**src/rtl/uart_pkg.sv**
```systemverilog
// rtl/uart_pkg.sv - shared UART types and constants
package uart_pkg;

    typedef enum logic [2:0] {
        ST_IDLE,
        ST_START,
        ST_DATA,
        ST_PARITY,
        ST_STOP,
        ST_WAIT_HIGH
    } rx_state_t;

    localparam int MIN_DIV = 4;

    // Parity mode encoding, shared by receiver and transmitter
    localparam logic [1:0] PAR_NONE = 2'd0;
    localparam logic [1:0] PAR_EVEN = 2'd1;
    localparam logic [1:0] PAR_ODD  = 2'd2;

endpackage

```
**src/rtl/uart_rx_sync.sv**
```systemverilog
// rtl/uart_rx_sync.sv - two-flop rx synchroniser with falling-edge pulse
module uart_rx_sync (
    input  logic clk,
    input  logic rst,
    input  logic rx,
    output logic rx_s,
    output logic rx_fall
);

    logic meta_q, meta_d;
    logic sync_q, sync_d;
    logic prev_q, prev_d;

    always_comb begin
        meta_d = rx;
        sync_d = meta_q;
        prev_d = sync_q;
    end

    // Preset to the idle level so leaving reset never looks like a start edge
    always_ff @(posedge clk) begin
        if (rst) begin
            meta_q <= 1'b1;
            sync_q <= 1'b1;
            prev_q <= 1'b1;
        end else begin
            meta_q <= meta_d;
            sync_q <= sync_d;
            prev_q <= prev_d;
        end
    end

    assign rx_s    = sync_q;
    assign rx_fall = prev_q & ~sync_q;

endmodule

```
**src/rtl/uart_rx_cfg.sv**
```systemverilog
// rtl/uart_rx_cfg.sv - runtime-configurable UART receiver with error flags
module uart_rx_cfg
    import uart_pkg::*;
#(
    parameter int DATA_W = 8,
    parameter int DIV_W  = 16
) (
    input  logic              clk,
    input  logic              rst,
    input  logic              rx,
    input  logic [DIV_W-1:0]  baud_div,
    input  logic              par_en,
    input  logic              par_odd,
    input  logic              stop2,
    input  logic              clr_rdy,
    output logic              rdy,
    output logic [DATA_W-1:0] rx_data,
    output logic              par_err,
    output logic              frm_err,
    output logic              ovr_err
);

    localparam int BC_W = $clog2(DATA_W + 1);

    logic rx_s;
    logic rx_fall;

    uart_rx_sync u_sync (
        .clk     (clk),
        .rst     (rst),
        .rx      (rx),
        .rx_s    (rx_s),
        .rx_fall (rx_fall)
    );

    rx_state_t         state_q, state_d;
    logic [DIV_W-1:0]  cnt_q, cnt_d;
    logic [DIV_W-1:0]  div_cap_q, div_cap_d;
    logic [1:0]        mode_q, mode_d;
    logic              stop2_q, stop2_d;
    logic [BC_W-1:0]   bit_cnt_q, bit_cnt_d;
    logic              stop_idx_q, stop_idx_d;
    logic [DATA_W-1:0] shift_q, shift_d;
    logic              perr_q, perr_d;
    logic              ferr_q, ferr_d;
    logic              rdy_q, rdy_d;
    logic [DATA_W-1:0] data_q, data_d;
    logic              par_err_q, par_err_d;
    logic              frm_err_q, frm_err_d;
    logic              ovr_err_q, ovr_err_d;

    logic [DIV_W-1:0]  div_eff;
    logic [1:0]        mode_in;

    assign div_eff = (baud_div < DIV_W'(MIN_DIV)) ? DIV_W'(MIN_DIV) : baud_div;
    assign mode_in = !par_en ? PAR_NONE : (par_odd ? PAR_ODD : PAR_EVEN);

    always_comb begin
        state_d    = state_q;
        cnt_d      = cnt_q;
        div_cap_d  = div_cap_q;
        mode_d     = mode_q;
        stop2_d    = stop2_q;
        bit_cnt_d  = bit_cnt_q;
        stop_idx_d = stop_idx_q;
        shift_d    = shift_q;
        perr_d     = perr_q;
        ferr_d     = ferr_q;
        rdy_d      = rdy_q;
        data_d     = data_q;
        par_err_d  = par_err_q;
        frm_err_d  = frm_err_q;
        ovr_err_d  = ovr_err_q;

        if (clr_rdy) begin
            rdy_d     = 1'b0;
            par_err_d = 1'b0;
            frm_err_d = 1'b0;
            ovr_err_d = 1'b0;
        end

        case (state_q)
            ST_IDLE: begin
                if (rx_fall) begin
                    cnt_d     = div_eff >> 1;
                    div_cap_d = div_eff;
                    mode_d    = mode_in;
                    stop2_d   = stop2;
                    state_d   = ST_START;
                end
            end
            ST_START, ST_DATA, ST_PARITY, ST_STOP: begin
                if (cnt_q != '0) begin
                    cnt_d = cnt_q - DIV_W'(1);
                end else begin
                    cnt_d = div_cap_q - DIV_W'(1);
                    if (state_q == ST_START) begin
                        bit_cnt_d = '0;
                        state_d   = rx_s ? ST_IDLE : ST_DATA;
                    end else if (state_q == ST_DATA) begin
                        shift_d = {rx_s, shift_q[DATA_W-1:1]};
                        if (bit_cnt_q == BC_W'(DATA_W - 1)) begin
                            perr_d     = 1'b0;
                            ferr_d     = 1'b0;
                            stop_idx_d = 1'b0;
                            state_d    = (mode_q != PAR_NONE) ? ST_PARITY : ST_STOP;
                        end else begin
                            bit_cnt_d = bit_cnt_q + BC_W'(1);
                        end
                    end else if (state_q == ST_PARITY) begin
                        perr_d  = (^shift_q) ^ rx_s ^ (mode_q == PAR_ODD);
                        state_d = ST_STOP;
                    end else begin
                        ferr_d = ferr_q | ~rx_s;
                        if (stop_idx_q == stop2_q) begin
                            // Delivery overrides a coincident clr_rdy
                            rdy_d     = 1'b1;
                            data_d    = shift_q;
                            par_err_d = perr_q;
                            frm_err_d = ferr_q | ~rx_s;
                            if (rdy_q && !clr_rdy) begin
                                ovr_err_d = 1'b1;
                            end
                            state_d = rx_s ? ST_IDLE : ST_WAIT_HIGH;
                        end else begin
                            stop_idx_d = 1'b1;
                        end
                    end
                end
            end
            ST_WAIT_HIGH: begin
                if (rx_s) begin
                    state_d = ST_IDLE;
                end
            end
            default: state_d = ST_IDLE;
        endcase
    end

    always_ff @(posedge clk) begin
        if (rst) begin
            state_q    <= ST_IDLE;
            cnt_q      <= '0;
            div_cap_q  <= '0;
            mode_q     <= PAR_NONE;
            stop2_q    <= 1'b0;
            bit_cnt_q  <= '0;
            stop_idx_q <= 1'b0;
            shift_q    <= '0;
            perr_q     <= 1'b0;
            ferr_q     <= 1'b0;
            rdy_q      <= 1'b0;
            data_q     <= '0;
            par_err_q  <= 1'b0;
            frm_err_q  <= 1'b0;
            ovr_err_q  <= 1'b0;
        end else begin
            state_q    <= state_d;
            cnt_q      <= cnt_d;
            div_cap_q  <= div_cap_d;
            mode_q     <= mode_d;
            stop2_q    <= stop2_d;
            bit_cnt_q  <= bit_cnt_d;
            stop_idx_q <= stop_idx_d;
            shift_q    <= shift_d;
            perr_q     <= perr_d;
            ferr_q     <= ferr_d;
            rdy_q      <= rdy_d;
            data_q     <= data_d;
            par_err_q  <= par_err_d;
            frm_err_q  <= frm_err_d;
            ovr_err_q  <= ovr_err_d;
        end
    end

    assign rdy     = rdy_q;
    assign rx_data = data_q;
    assign par_err = par_err_q;
    assign frm_err = frm_err_q;
    assign ovr_err = ovr_err_q;

endmodule

```
**config.mk**
```make
export PLATFORM = asap7
export DESIGN_NAME = uart_rx_cfg
export DESIGN_NICKNAME = d
export VERILOG_FILES = /design/src/rtl/uart_pkg.sv /design/src/rtl/uart_rx_sync.sv /design/src/rtl/uart_rx_cfg.sv
export SDC_FILE = /design/constraint.sdc
export NUM_CORES = 1
export LEC_CHECK = 0
export BUFFER_PORTS_ARGS = -buffer_cell BUFx2_ASAP7_75t_R
export CAP_MARGIN = 20
export CORE_UTILIZATION = 54
export CORNER = BC
export DETAILED_ROUTE_END_ITERATION = 12
export PLACE_DENSITY = 0.85
export SYNTH_ARGS = -nofsm -noshare
export SYNTH_HDL_FRONTEND = slang
export SYNTH_SLANG_ARGS = --single-unit
```
**constraint.sdc**
```tcl
# times in ps, capacitances in fF
create_clock -name clk -period 230 [get_ports clk]
set_input_delay 0 -clock clk [delete_from_list [all_inputs] [get_ports clk]]
set_output_delay 0 -clock clk [all_outputs]
set_load 2 [all_outputs]
```
======== Word-level counts from Yosys, hierarchy flattened ========
Index checks and enable logic that the tools add are counted.
cells by class
  add/subtract/negate cells ............... 3
  magnitude comparators ................... 1
  equal/unequal tests ..................... 17
  muxes and demuxes ....................... 58
  bitwise logic cells ..................... 9
  reduce and logical (&&, ||, !) cells .... 19
operators with widths
  operator               count
  $mux 16                3
  $mux 1                 37
  $pmux 16 s2            1
  $sub 16x1->16 const B  2
  $mux 3                 10
  $lt 16x3->1 const B    1
  $reduce_bool 16->1     1
  $reduce_and 5->1       3
  $mux 4                 3
  $reduce_and 6->1       2
  $ne 2x2->1 const B     5
  $pmux 3 s3             1
  $reduce_and 4->1       2
  $reduce_bool 2->1      4
  $reduce_xor 8->1       1
  $eq 3x2->1 const B     2
  $eq 3x3->1 const B     2
  $mux 2                 3
  $ne 5x5->1 const B     1
  $not 1->1              5
  $add 4x1->4 const B    1
  $eq 4x3->1 const B     1
  $ne 2x1->1 const B     2
  $ne 4x4->1 const B     1
  other kinds (11)       13
word-level totals
  register bits after elaboration ......... 68
  input port bits ......................... 23
  output and inout port bits .............. 12
  word-level logic and storage cells ...... 125

======== Logic depth before layout (Yosys ltp) ========
Gate-level depths: netlist of run 1.
  depth after elaboration ................. 9
  gate-level depth with buffers ........... 8
  mapped depth without buffers ............ 7

======== Cells and area by module ========
From an unflattened synthesis of run 1, not the netlist that was laid out.
unflattened totals
  cell total of the unflattened synthesis .. 436
  area, all modules ....................... 55.652 um^2
modules (own cells, without submodules)
  module        times used  cells each  area an instance (um^2)  sequential area each (um^2)
  uart_rx_cfg   1           427         54.223                   18.954
  uart_rx_sync  1           9           1.429                    0.875

======== Worst setup path before layout of run 1 ========
OpenSTA, ideal clock, no wires.
  path type ............................... reg-to-reg
  start ................................... register cnt_q[9]
  end ..................................... register cnt_q[13]
  arrival ................................. 237.7 ps
  required time ........................... 214.9 ps
  setup slack ............................. -22.9 ps
  cell stages (with the launch flop) ...... 9
  buffers on the path ..................... 1
  cell sequence ........................... DFFHQNx1 -> AND4x2 -> AND5x2 -> AOI221x1 -> NAND2x1 -> BUFx6f -> OR4x2 -> AND3x1 -> OA31x2
between the ends
  longest elaborated chain between the ends .. 3
RTL lines
  element                                                     line                                  source
  start, declared                                             uart_rx_cfg.sv:37                     logic [DIV_W-1:0] cnt_q, cnt_d;
  start signal, assigned                                      uart_rx_cfg.sv:159                    cnt_q <= cnt_d;
  $sub 16x1->16 / $reduce_bool 16->1 (equally long branches)  uart_rx_cfg.sv:94, uart_rx_cfg.sv:93
  $mux 16 *                                                   uart_rx_cfg.sv:93                     if (cnt_q != '0) begin
  $pmux 16 s2 *                                               uart_rx_cfg.sv:82                     case (state_q)
Every way passes the cells marked *; elsewhere a longest branch is shown, timed or not.
A chain may end at the register's enable or synchronous reset.

======== Final worst setup path of run 1 ========
  start ................................... register cnt_q[3]
  end ..................................... register cnt_q[15]
The elaborated chain is that of the path after synthesis.

==> impl_metrics.yaml, run 1 <==
synthesis:
  yosys.area_share.adder: 0
  synth_nets: 458
  netlist_area_um2: 54.9
  synth_top_area_frac: 0.361
  yosys_warnings: 1
  synth-seq-cells: 68
  ys.flop_type: "DFFHQNx1"
  yosys.cell_types.count: 37
  yosysMostFrequentCell: "DFFHQNx1"
  synth_xor_area_frac: 0.0593
  synth_comb_area_leader: "compound AO/OA/AOI/OAI gates"
  netlist.top_cell.by_area: "DFFHQNx1"
  async_flop_share: 0
  synthTopCellsByCount: "DFFHQNx1, INVx1, NAND2x1, OA211x2, AO21x1"
  syn_area_per_cell_um2: 0.126
  yosysSeqAreaShare: 0.361
  synth-compound-area-share: 0.256
  synthTopCellsByArea: "DFFHQNx1, NAND2x1, OA211x2"
  synthSimpleGateAreaFrac: 0.242
  synthCells: 435
floorplanning:
  initial_core_util: 0.547
  core-area_um2: 100
  row_count: 37
  die_x_um: 12.1
  die-area_um2: 146
  die_y_um: 12.1
  io-pin-count: 35
power:
  swShare: 0.377
  p_total_uw: 2300
  power_leakage_uw: 0.0482
  power_density_mw_per_mm2: 33100
  p_seq_frac: 0.272
  power_switching_uw: 865
  comb_power_share: 0.583
  ir_drop_v: 0.0100
  power.internal_uw: 1430
  clockPowerShare: 0.145
cts:
  htreeDepth: 3
  cts_buffers: 9
  cts_tree: "built"
  path_clk_slew_ps: 31
  insertion_delay_ps: 49
  cts_buffer_depth: 2
  root_buffer: "BUFx2"
  clock-sinks: 68
route:
  drc_errors: 0
  ant_nets: 0
  first_pass_iters: 4
  viasPerCell: 6.77
  wl_mm: 1.18
  routedWlPerCell_um: 1.79
  num_vias: 4436
  drt-initial-drc-count: 182
critical_path:
  cpMaxStageDelayCell: "DFFHQNx1"
  r2r_slack_ps: -5
  required_ps: 277
  slowest_delay_ps: 48
  crit_chain: "AND2x6, AND5x2, BUFx6f, AO21x2, OR5x1, OR4x2, XNOR2x1, AO32x1"
  r2r_cells: 8
  cp-end-kind: "flop"
  arrival_ps: 282
  worst_setup_path_start_kind: "flop"
  r2r-start: "cnt_q[3]"
  crit_type: "flop to flop"
  r2r_end: "cnt_q[15]"
  cp_max_fo: 7
global_routing:
  grt_usage: 0.0997
  gr-total-overflow: 0
  grt_pass1_vias: 4139
  grt_pass1_wl_mm: 1.91
  grt_max_degree: 35
timing:
  rsz0062_at_grt: "true"
  period_share: 1.02
  fin_crit_ps: 235
  clock_skew_ps: 4.95
  worst_pin_slew_ps: 63.5
  setup_viol: 4
  fin_setup_tns_ps: -11.6
  timing.fmax_mhz: 4260
  drv_slew: 0
  layout_setup_ws_ps: -5.00
  hold_viol: 0
  slew_headroom: 0.801
finish:
  final_cell_area_um2: 69.3
  finish.net_count: 599
  antenna_cells: 0
  areaGrowthSynthToFinish_pct: 26.3
  drive_above_1_share: 0.472
run:
  max-cap-violations: 0
place:
  io_buffers: 34
  place.gp.congestion: 0.561
  placed_area_um2: 61.7
  dp_hpwl_um: 800
run_status:
  outcome: "finished with violations"
  violations: "setup timing"
hold_path:
  min_from: "baud_div[1]"
  whs_endpoint: "div_cap_q[1]"
  hold_class: "input port to flop"
  holdPathStages: 6
## cells by family (layout without fill, tap and decap cells)
kind of cell,count (synthesis),in the layout
and+or+nand+nor,141,141
AOI/OAI and AO/OA,125,125
buffers and inverters,81,227
DFF,68,68
xor gates and xnor gates,20,20
## sequential cells by signal (all words and copies together), names as in the netlist
name	flops
bit_cnt_q	4
cnt_q	16
div_cap_q	16
ferr_q	1
frm_err	1
mode_q	2
ovr_err	1
par_err	1
perr_q	1
rdy	1
rx_data	8
shift_q	8
state_q	3
stop2_q	1
stop_idx_q	1
u_sync.meta_q	1
u_sync.prev_q	1
u_sync.rx_s	1
## worst max path at each step
stage	startpoint	end	slack, ps	cells past startpoint
6_report	cnt_q[3]	cnt_q[15]	-5	8
5_1_grt	cnt_q[3]	cnt_q[15]	-6	8
4_1_cts	cnt_q[3]	cnt_q[15]	-3	8
3_5_place_dp	cnt_q[6]	cnt_q[13]	-11	8
3_3_place_gp	cnt_q[6]	cnt_q[13]	-8	8
2_1_floorplan	cnt_q[5]	cnt_q[13]	-15	8
## worst max-delay path: cells and delay by family (launching register included)
kind	cells	cell delay, ps
buffers and inverters	1	16
AND/OR/NAND/NOR	4	110
AO/OA/AOI/OAI	2	42
flip-flops	1	48
XOR/XNOR	1	15
## metrics by stage
step                hold WS (ps)  setup slack (ps)  utilization  instances
floorplan                   3.60             -14.5            -        435
global placement            16.1             -8.02        0.615        565
detailed placement          16.3             -10.8        0.615        565
CTS                        0.321             -3.13        0.685        649
global route               0.143             -6.04        0.691        655
finish                     0.871             -5.00        0.691        655
## per-layer routing
metal,vias to the layer above,routed length [um],track usage
M7,-,0,0
M6,0,0,0
M5,0,22,0.0246
M4,30,129,0.0251
M3,304,614,0.213
M2,2331,409,0.220
M1,1771,-,-
## layout by cell type, fill, tap and decap left out, types with 5 or more instances in the layout
cell type and n:
BUFx3 48, AOI21x1 15, AND4x1 5, XNOR2x2 13, NAND2x1 52, AND2x2 11
OA211x2 33, INVx1 59, OR2x2 7, AO21x1 29, OAI21x1 7, NOR2x1 15
DFFHQNx1 65, AO221x1 5, OR4x1 5, OA21x2 19, AND3x1 15, OR3x1 13
BUFx6f 5, BUFx2 108
## layout make-up
cell class	count	area [um^2]
clock buffers	10	1.09
clock inverters	6	0.846
fillers	456	31.0
inverters	59	2.58
multi-input cells	286	30.6
flip-flops and latches	68	19.9
well taps	74	2.16
repair buffers	152	12.1
## power groups by stage
stage / clock (uW) / sequential (uW) / combinational, uW
after global placement: 0 / 640 / 1200
after detailed placement: 0 / 642 / 1220
after floorplan: 0 / 654 / 977
final: 334 / 624 / 1340
after CTS: 334 / 624 / 1290
after global routing: 351 / 628 / 1380
## timing repair
action	in CTS	in global routing
endpoints found under the hold margin	41	0
pin swaps	5	21
setup buffers	3	7
setup endpoints to repair	7	13
hold buffers	65	0
resized for setup	4	1
(Power assumes the default switching activity.)
==> run 2: changes to the inputs <==
--- a/config.mk
+++ b/config.mk
@@ -7,10 +7,10 @@
 export LEC_CHECK = 0
 export BUFFER_PORTS_ARGS = -buffer_cell BUFx2_ASAP7_75t_R
 export CAP_MARGIN = 20
-export CORE_UTILIZATION = 54
+export CORE_UTILIZATION = 35
 export CORNER = BC
 export DETAILED_ROUTE_END_ITERATION = 12
-export PLACE_DENSITY = 0.85
+export PLACE_DENSITY = 0.62
 export SYNTH_ARGS = -nofsm -noshare
 export SYNTH_HDL_FRONTEND = slang
 export SYNTH_SLANG_ARGS = --single-unit
==> run 2 against run 1 <==
  * The run still ends with setup timing unresolved
  * Register-to-register slack better by 3 ps
  * Maximum frequency up 1.4%
  * Clock power up 27%
  * Cell count up 2.7%
==> impl_metrics.yaml, run 2 (same netlist as run 1, synthesis figures left out) <==
power:
  clockPowerShare: 0.176
  power_density_mw_per_mm2: 34100
  comb_power_share: 0.564
  power.internal_uw: 1540
  ir_drop_v: 0.00804
  power_switching_uw: 868
  p_seq_frac: 0.259
  swShare: 0.360
  power_leakage_uw: 0.0490
critical_path:
  arrival_ps: 272
  crit_chain: "AND4x2, BUFx3, AND4x2, AOI221x1, NAND2x1, BUFx6f, OR4x2, AND3x1, OA31x2"
  cp_max_fo: 6
  required_ps: 270
  cpMaxStageDelayCell: "DFFHQNx1"
  worst_setup_path_start_kind: "flop"
  cp_common_cell: "AND4x2"
  slowest_delay_ps: 42
  crit_type: "flop to flop"
  cp-end-kind: "flop"
route:
  drt-initial-drc-count: 81
  wl_m3_um: 581
  routedWlPerCell_um: 1.74
  drc_errors: 0
  drt-m2-wl_um: 459
  viasPerCell: 6.47
  routed-wl-m4_um: 101
  ant_nets: 0
  wl_mm: 1.17
  num_vias: 4356
  first_pass_iters: 4
timing:
  layout_setup_ws_ps: -1.68
  clock_skew_ps: 3.60
  hold_viol: 0
  whs_ps: 1.77
  drv_slew: 0
  timing.fmax_mhz: 4320
  fin_crit_ps: 232
  rsz0062_at_grt: "true"
  slew_headroom: 0.772
  worst_pin_slew_ps: 72.9
  setup_viol: 5
  period_share: 1.01
finish:
  final_common_cell: "BUFx2"
  fill_cells: 752
  multiInputGateArea_um2: 30.8
  drive_above_1_share: 0.465
  final_cell_area_um2: 70.8
  antenna_cells: 0
  most-common-layout-cells: "BUFx2, DFFHQNx1, INVx1"
  largestRegisters: "cnt_q (16), div_cap_q (16)"
  areaGrowthSynthToFinish_pct: 29.0
  finish.net_count: 599
  layout.area.seq_um2: 19.9
cts:
  root_buffer: "BUFx4"
  htreeDepth: 3
  cts_tree: "built"
  insertion_delay_ps: 49
  path_clk_slew_ps: 19
  cts_buffer_depth: 2
  cts_buffers: 9
  clock-sinks: 68
global_routing:
  grt_max_degree: 37
  gr-total-overflow: 0
  grt_pass1_vias: 4025
  grt_pass1_wl_mm: 1.89
  grt_usage: 0.0702
floorplanning:
  io-pin-count: 35
  die_x_um: 14.5
  die-area_um2: 211
  row_count: 46
  die_y_um: 14.5
  core-area_um2: 155
  initial_core_util: 0.354
place:
  io_buffers: 34
  dp_hpwl_um: 839
  place.gp.congestion: 0.536
  dpl_worst_slack_ps: -14.4
  placed_area_um2: 62.0
hold_path:
  hold_class: "input port to flop"
run_status:
  violations: "setup timing"
  outcome: "finished with violations"
run:
  max-cap-violations: 0
[run 2: final cells by class]
| cell class | count | area share |
|---|---|---|
| multi-input combinational | 287 | 0.435 |
| sequential | 68 | 0.281 |
| timing repair buffer | 151 | 0.171 |
| tap | 92 | 0.0379 |
| inverter | 59 | 0.0365 |
| clock buffer | 11 | 0.0253 |
| clock inverter | 5 | 0.0134 |
[run 2: stage by stage]
stage                     power, uW  instances  TNS (ps)  utilization
after floorplan                1630        435     -39.6            -
after global placement         1860        580     -62.6        0.400
after detailed placement       1860        580     -85.1        0.400
after CTS                      2390        668     -1.32        0.454
after global routing           2480        673     -59.8        0.457
final                          2410        673     -3.56        0.457
[run 2: worst paths after layout]
| kind | from | end | slack (ps) | depth (start not counted) |
|---|---|---|---|---|
| min reg2reg | u_sync.meta_q | u_sync.rx_s | 31 | 1 |
| max reg2reg | cnt_q[4] | cnt_q[13] | -2 | 9 |
| max | cnt_q[4] | cnt_q[13] | -2 | 9 |
| min | baud_div[1] | div_cap_q[1] | 2 | 6 |
[run 2: what timing repair did]
action | CTS | global route
setup buffers | 7 | 5
endpoints found under the setup margin | 13 | 15
hold buffers | 63 | 0
gates cloned | 2 | 0
endpoints found under the hold margin | 41 | 0
pin swaps | 8 | 4
gates resized for setup | 3 | 0
[run 2: power by group through the flow]
stage / logic [uW] / clock network (uW) / registers (uW)
after floorplan: 977 / 0 / 654
after global placement: 1220 / 0 / 642
after detailed placement: 1220 / 0 / 644
after CTS: 1330 / 431 / 625
after global routing: 1410 / 445 / 629
final: 1360 / 425 / 625
[run 2: routing by layer]
layer,track usage,up-vias,share of wire
M6,0,0,0.0026
M3,0.144,227,0.50
M5,0.0157,2,0.020
M1,-,1775,-
M7,0,-,0
M4,0.0285,23,0.086
M2,0.152,2329,0.39
[run 2: critical path, delay by kind of cell (launching register included)]
kind            cells  cell delay, ps
compound gates      2              37
buf+inv             2              32
flops               1              42
simple gates        5             111
==> run 3: changes to the inputs <==
--- a/config.mk
+++ b/config.mk
@@ -7,10 +7,12 @@
 export LEC_CHECK = 0
 export BUFFER_PORTS_ARGS = -buffer_cell BUFx2_ASAP7_75t_R
 export CAP_MARGIN = 20
+export CELL_PAD_IN_SITES_DETAIL_PLACEMENT = 1
+export CELL_PAD_IN_SITES_GLOBAL_PLACEMENT = 2
 export CORE_UTILIZATION = 35
 export CORNER = BC
 export DETAILED_ROUTE_END_ITERATION = 12
-export PLACE_DENSITY = 0.62
+export PLACE_DENSITY = 0.84
 export SYNTH_ARGS = -nofsm -noshare
 export SYNTH_HDL_FRONTEND = slang
 export SYNTH_SLANG_ARGS = --single-unit
==> run 3 against run 2 <==
  * Register-to-register slack got worse by 2 ps
  * Highest routed layer is now M5
  * Clock power decreased by 3%
  * Count of clock-buffer cells in the layout did not move
  * Cell count up 0.15%
  * Die area unchanged
  * Clock skew decreased by 0.053 ps
  * Via count is essentially flat
  * Non-clock buffer count up 1
  * Worst setup slack worse by 1.9 ps
  * The run still ends with setup timing unresolved
==> impl_metrics.yaml, run 3 (same netlist as run 1, synthesis figures left out) <==
critical_path:
  cpMaxStageDelayCell: "DFFHQNx2"
  cp_max_fo: 5
  cp-end-kind: "flop"
  slowest_delay_ps: 43
  crit_type: "flop to flop"
  worst_setup_path_start_kind: "flop"
  crit_chain: "AND4x2, AND5x2, BUFx6f, AO21x2, OR3x2, OR3x1, XNOR2x2, AO32x1"
  r2r_cells: 8
  required_ps: 275
  arrival_ps: 278
run_status:
  outcome: "finished with violations"
  violations: "setup timing"
power:
  ir_drop_v: 0.00857
  power_density_mw_per_mm2: 34500
  power_leakage_uw: 0.0489
floorplanning:
  initial_core_util: 0.354
  core-area_um2: 155
  die_y_um: 14.5
  io-pin-count: 35
  row_count: 46
  die_x_um: 14.5
  die-area_um2: 211
finish:
  final_common_cell: "BUFx2"
  areaGrowthSynthToFinish_pct: 28.4
  antenna_cells: 0
  drive_above_1_share: 0.473
  fill_cells: 1038
  largestRegisters: "cnt_q (16), div_cap_q (16)"
  final_cells: 674
  finish.net_count: 600
  fin_util: 0.455
  most-common-layout-cells: "BUFx2, DFFHQNx1, INVx1"
global_routing:
  grt_pass1_vias: 4456
  grt_max_degree: 30
  grt_pass1_wl_mm: 2.08
  grt_usage: 0.0778
  gr-total-overflow: 0
cts:
  cts_tree: "built"
  root_buffer: "BUFx4"
  cts_buffers: 9
  clock-sinks: 68
  cts_buffer_depth: 2
  htreeDepth: 3
  path_clk_slew_ps: 19
  insertion_delay_ps: 49
timing:
  clock_skew_ps: 3.55
  slew_headroom: 0.832
  worst_pin_slew_ps: 53.8
  drv_slew: 0
  timing.fmax_mhz: 4280
  period_share: 1.02
  fin_crit_ps: 234
  rsz0062_at_grt: "true"
  hold_viol: 0
  setup_viol: 6
  layout_setup_ws_ps: -3.60
route:
  viasPerCell: 6.46
  first_pass_iters: 4
  routedWlPerCell_um: 1.91
  drt-initial-drc-count: 85
  num_vias: 4353
  wl_mm: 1.29
  ant_nets: 0
  drc_errors: 0
hold_path:
  hold_class: "input port to flop"
  holdPathStages: 6
place:
  io_buffers: 34
  place.gp.congestion: 0.529
  dp_cells: 582
  dpl_worst_slack_ps: -13.4
  dp_hpwl_um: 916
run:
  max-cap-violations: 0
run 3: changes by cell type in the layout (fill, tap and decap cells not counted), moves of 2 or more:
cell	previous run	this run
INVx6	2	0
AO21x1	32	28
INVx5	0	3
AO21x2	0	4
CKINVDCx5p33	2	0
run 3: layout make-up:
class | instances | area, um^2 | share of cell area
clock buffers | 11 | 1.79 | 0.0255
clock inverters | 5 | 0.452 | 0.00642
inverters | 59 | 2.58 | 0.0366
multi-input cells | 287 | 30.8 | 0.437
flip-flops and latches | 68 | 19.9 | 0.282
well taps | 92 | 2.68 | 0.0381
repair buffers | 152 | 12.3 | 0.174
run 3: path summary, 6_finish.rpt:
kind	startpoint	to	slack, ps
worst max-delay path	cnt_q[9]	cnt_q[12]	-4
worst max register to register	cnt_q[9]	cnt_q[12]	-4
worst min-delay path	clr_rdy	ovr_err	2
worst min register to register	u_sync.meta_q	u_sync.rx_s	31
run 3: power breakdown:
group          switching, uW  internal (uW)
Clock                    190            224
Combinational            633            760
Sequential              54.9            568
Total                    877           1550
run 3: worst max-delay path: cells and delay by family (launching register included):
kind	cells	cell delay, ps
flops	1	43
buf+inv	1	16
xor+xnor	1	24
simple gates	4	103
compound gates	2	40
run 3: per-layer routing:
layer  vias to the layer above  wire [um]  GRT usage
M7                           -          0          0
M6                           0          0          0
M5                           0         25     0.0215
M4                          26         79     0.0237
M3                         167        690      0.175
M2                        2387        493      0.154
M1                        1773          -          -
run 3: per-stage QoR:
step	setup TNS (ps)	area (um^2)	power, uW	hold WS [ps]
2_1_floorplan	-39.6	54.9	1630	3.60
4_1_cts	-2.68	70.2	2410	0.0368
6_report	-13.4	70.4	2430	2.41
3_3_place_gp	-45.3	62.3	1870	16.2
3_5_place_dp	-96.1	62.3	1890	16.2
5_1_grt	-77.5	70.4	2500	0.00937
run 3: timing repair:
| item | CTS | global route |
|---|---|---|
| setup buffers | 9 | 2 |
| gates cloned | 2 | 1 |
| setup endpoints to repair | 12 | 13 |
| resized for setup | 6 | 1 |
| pin swaps | 11 | 8 |
| endpoints found under the hold margin | 40 | 0 |
| hold buffers | 63 | 0 |
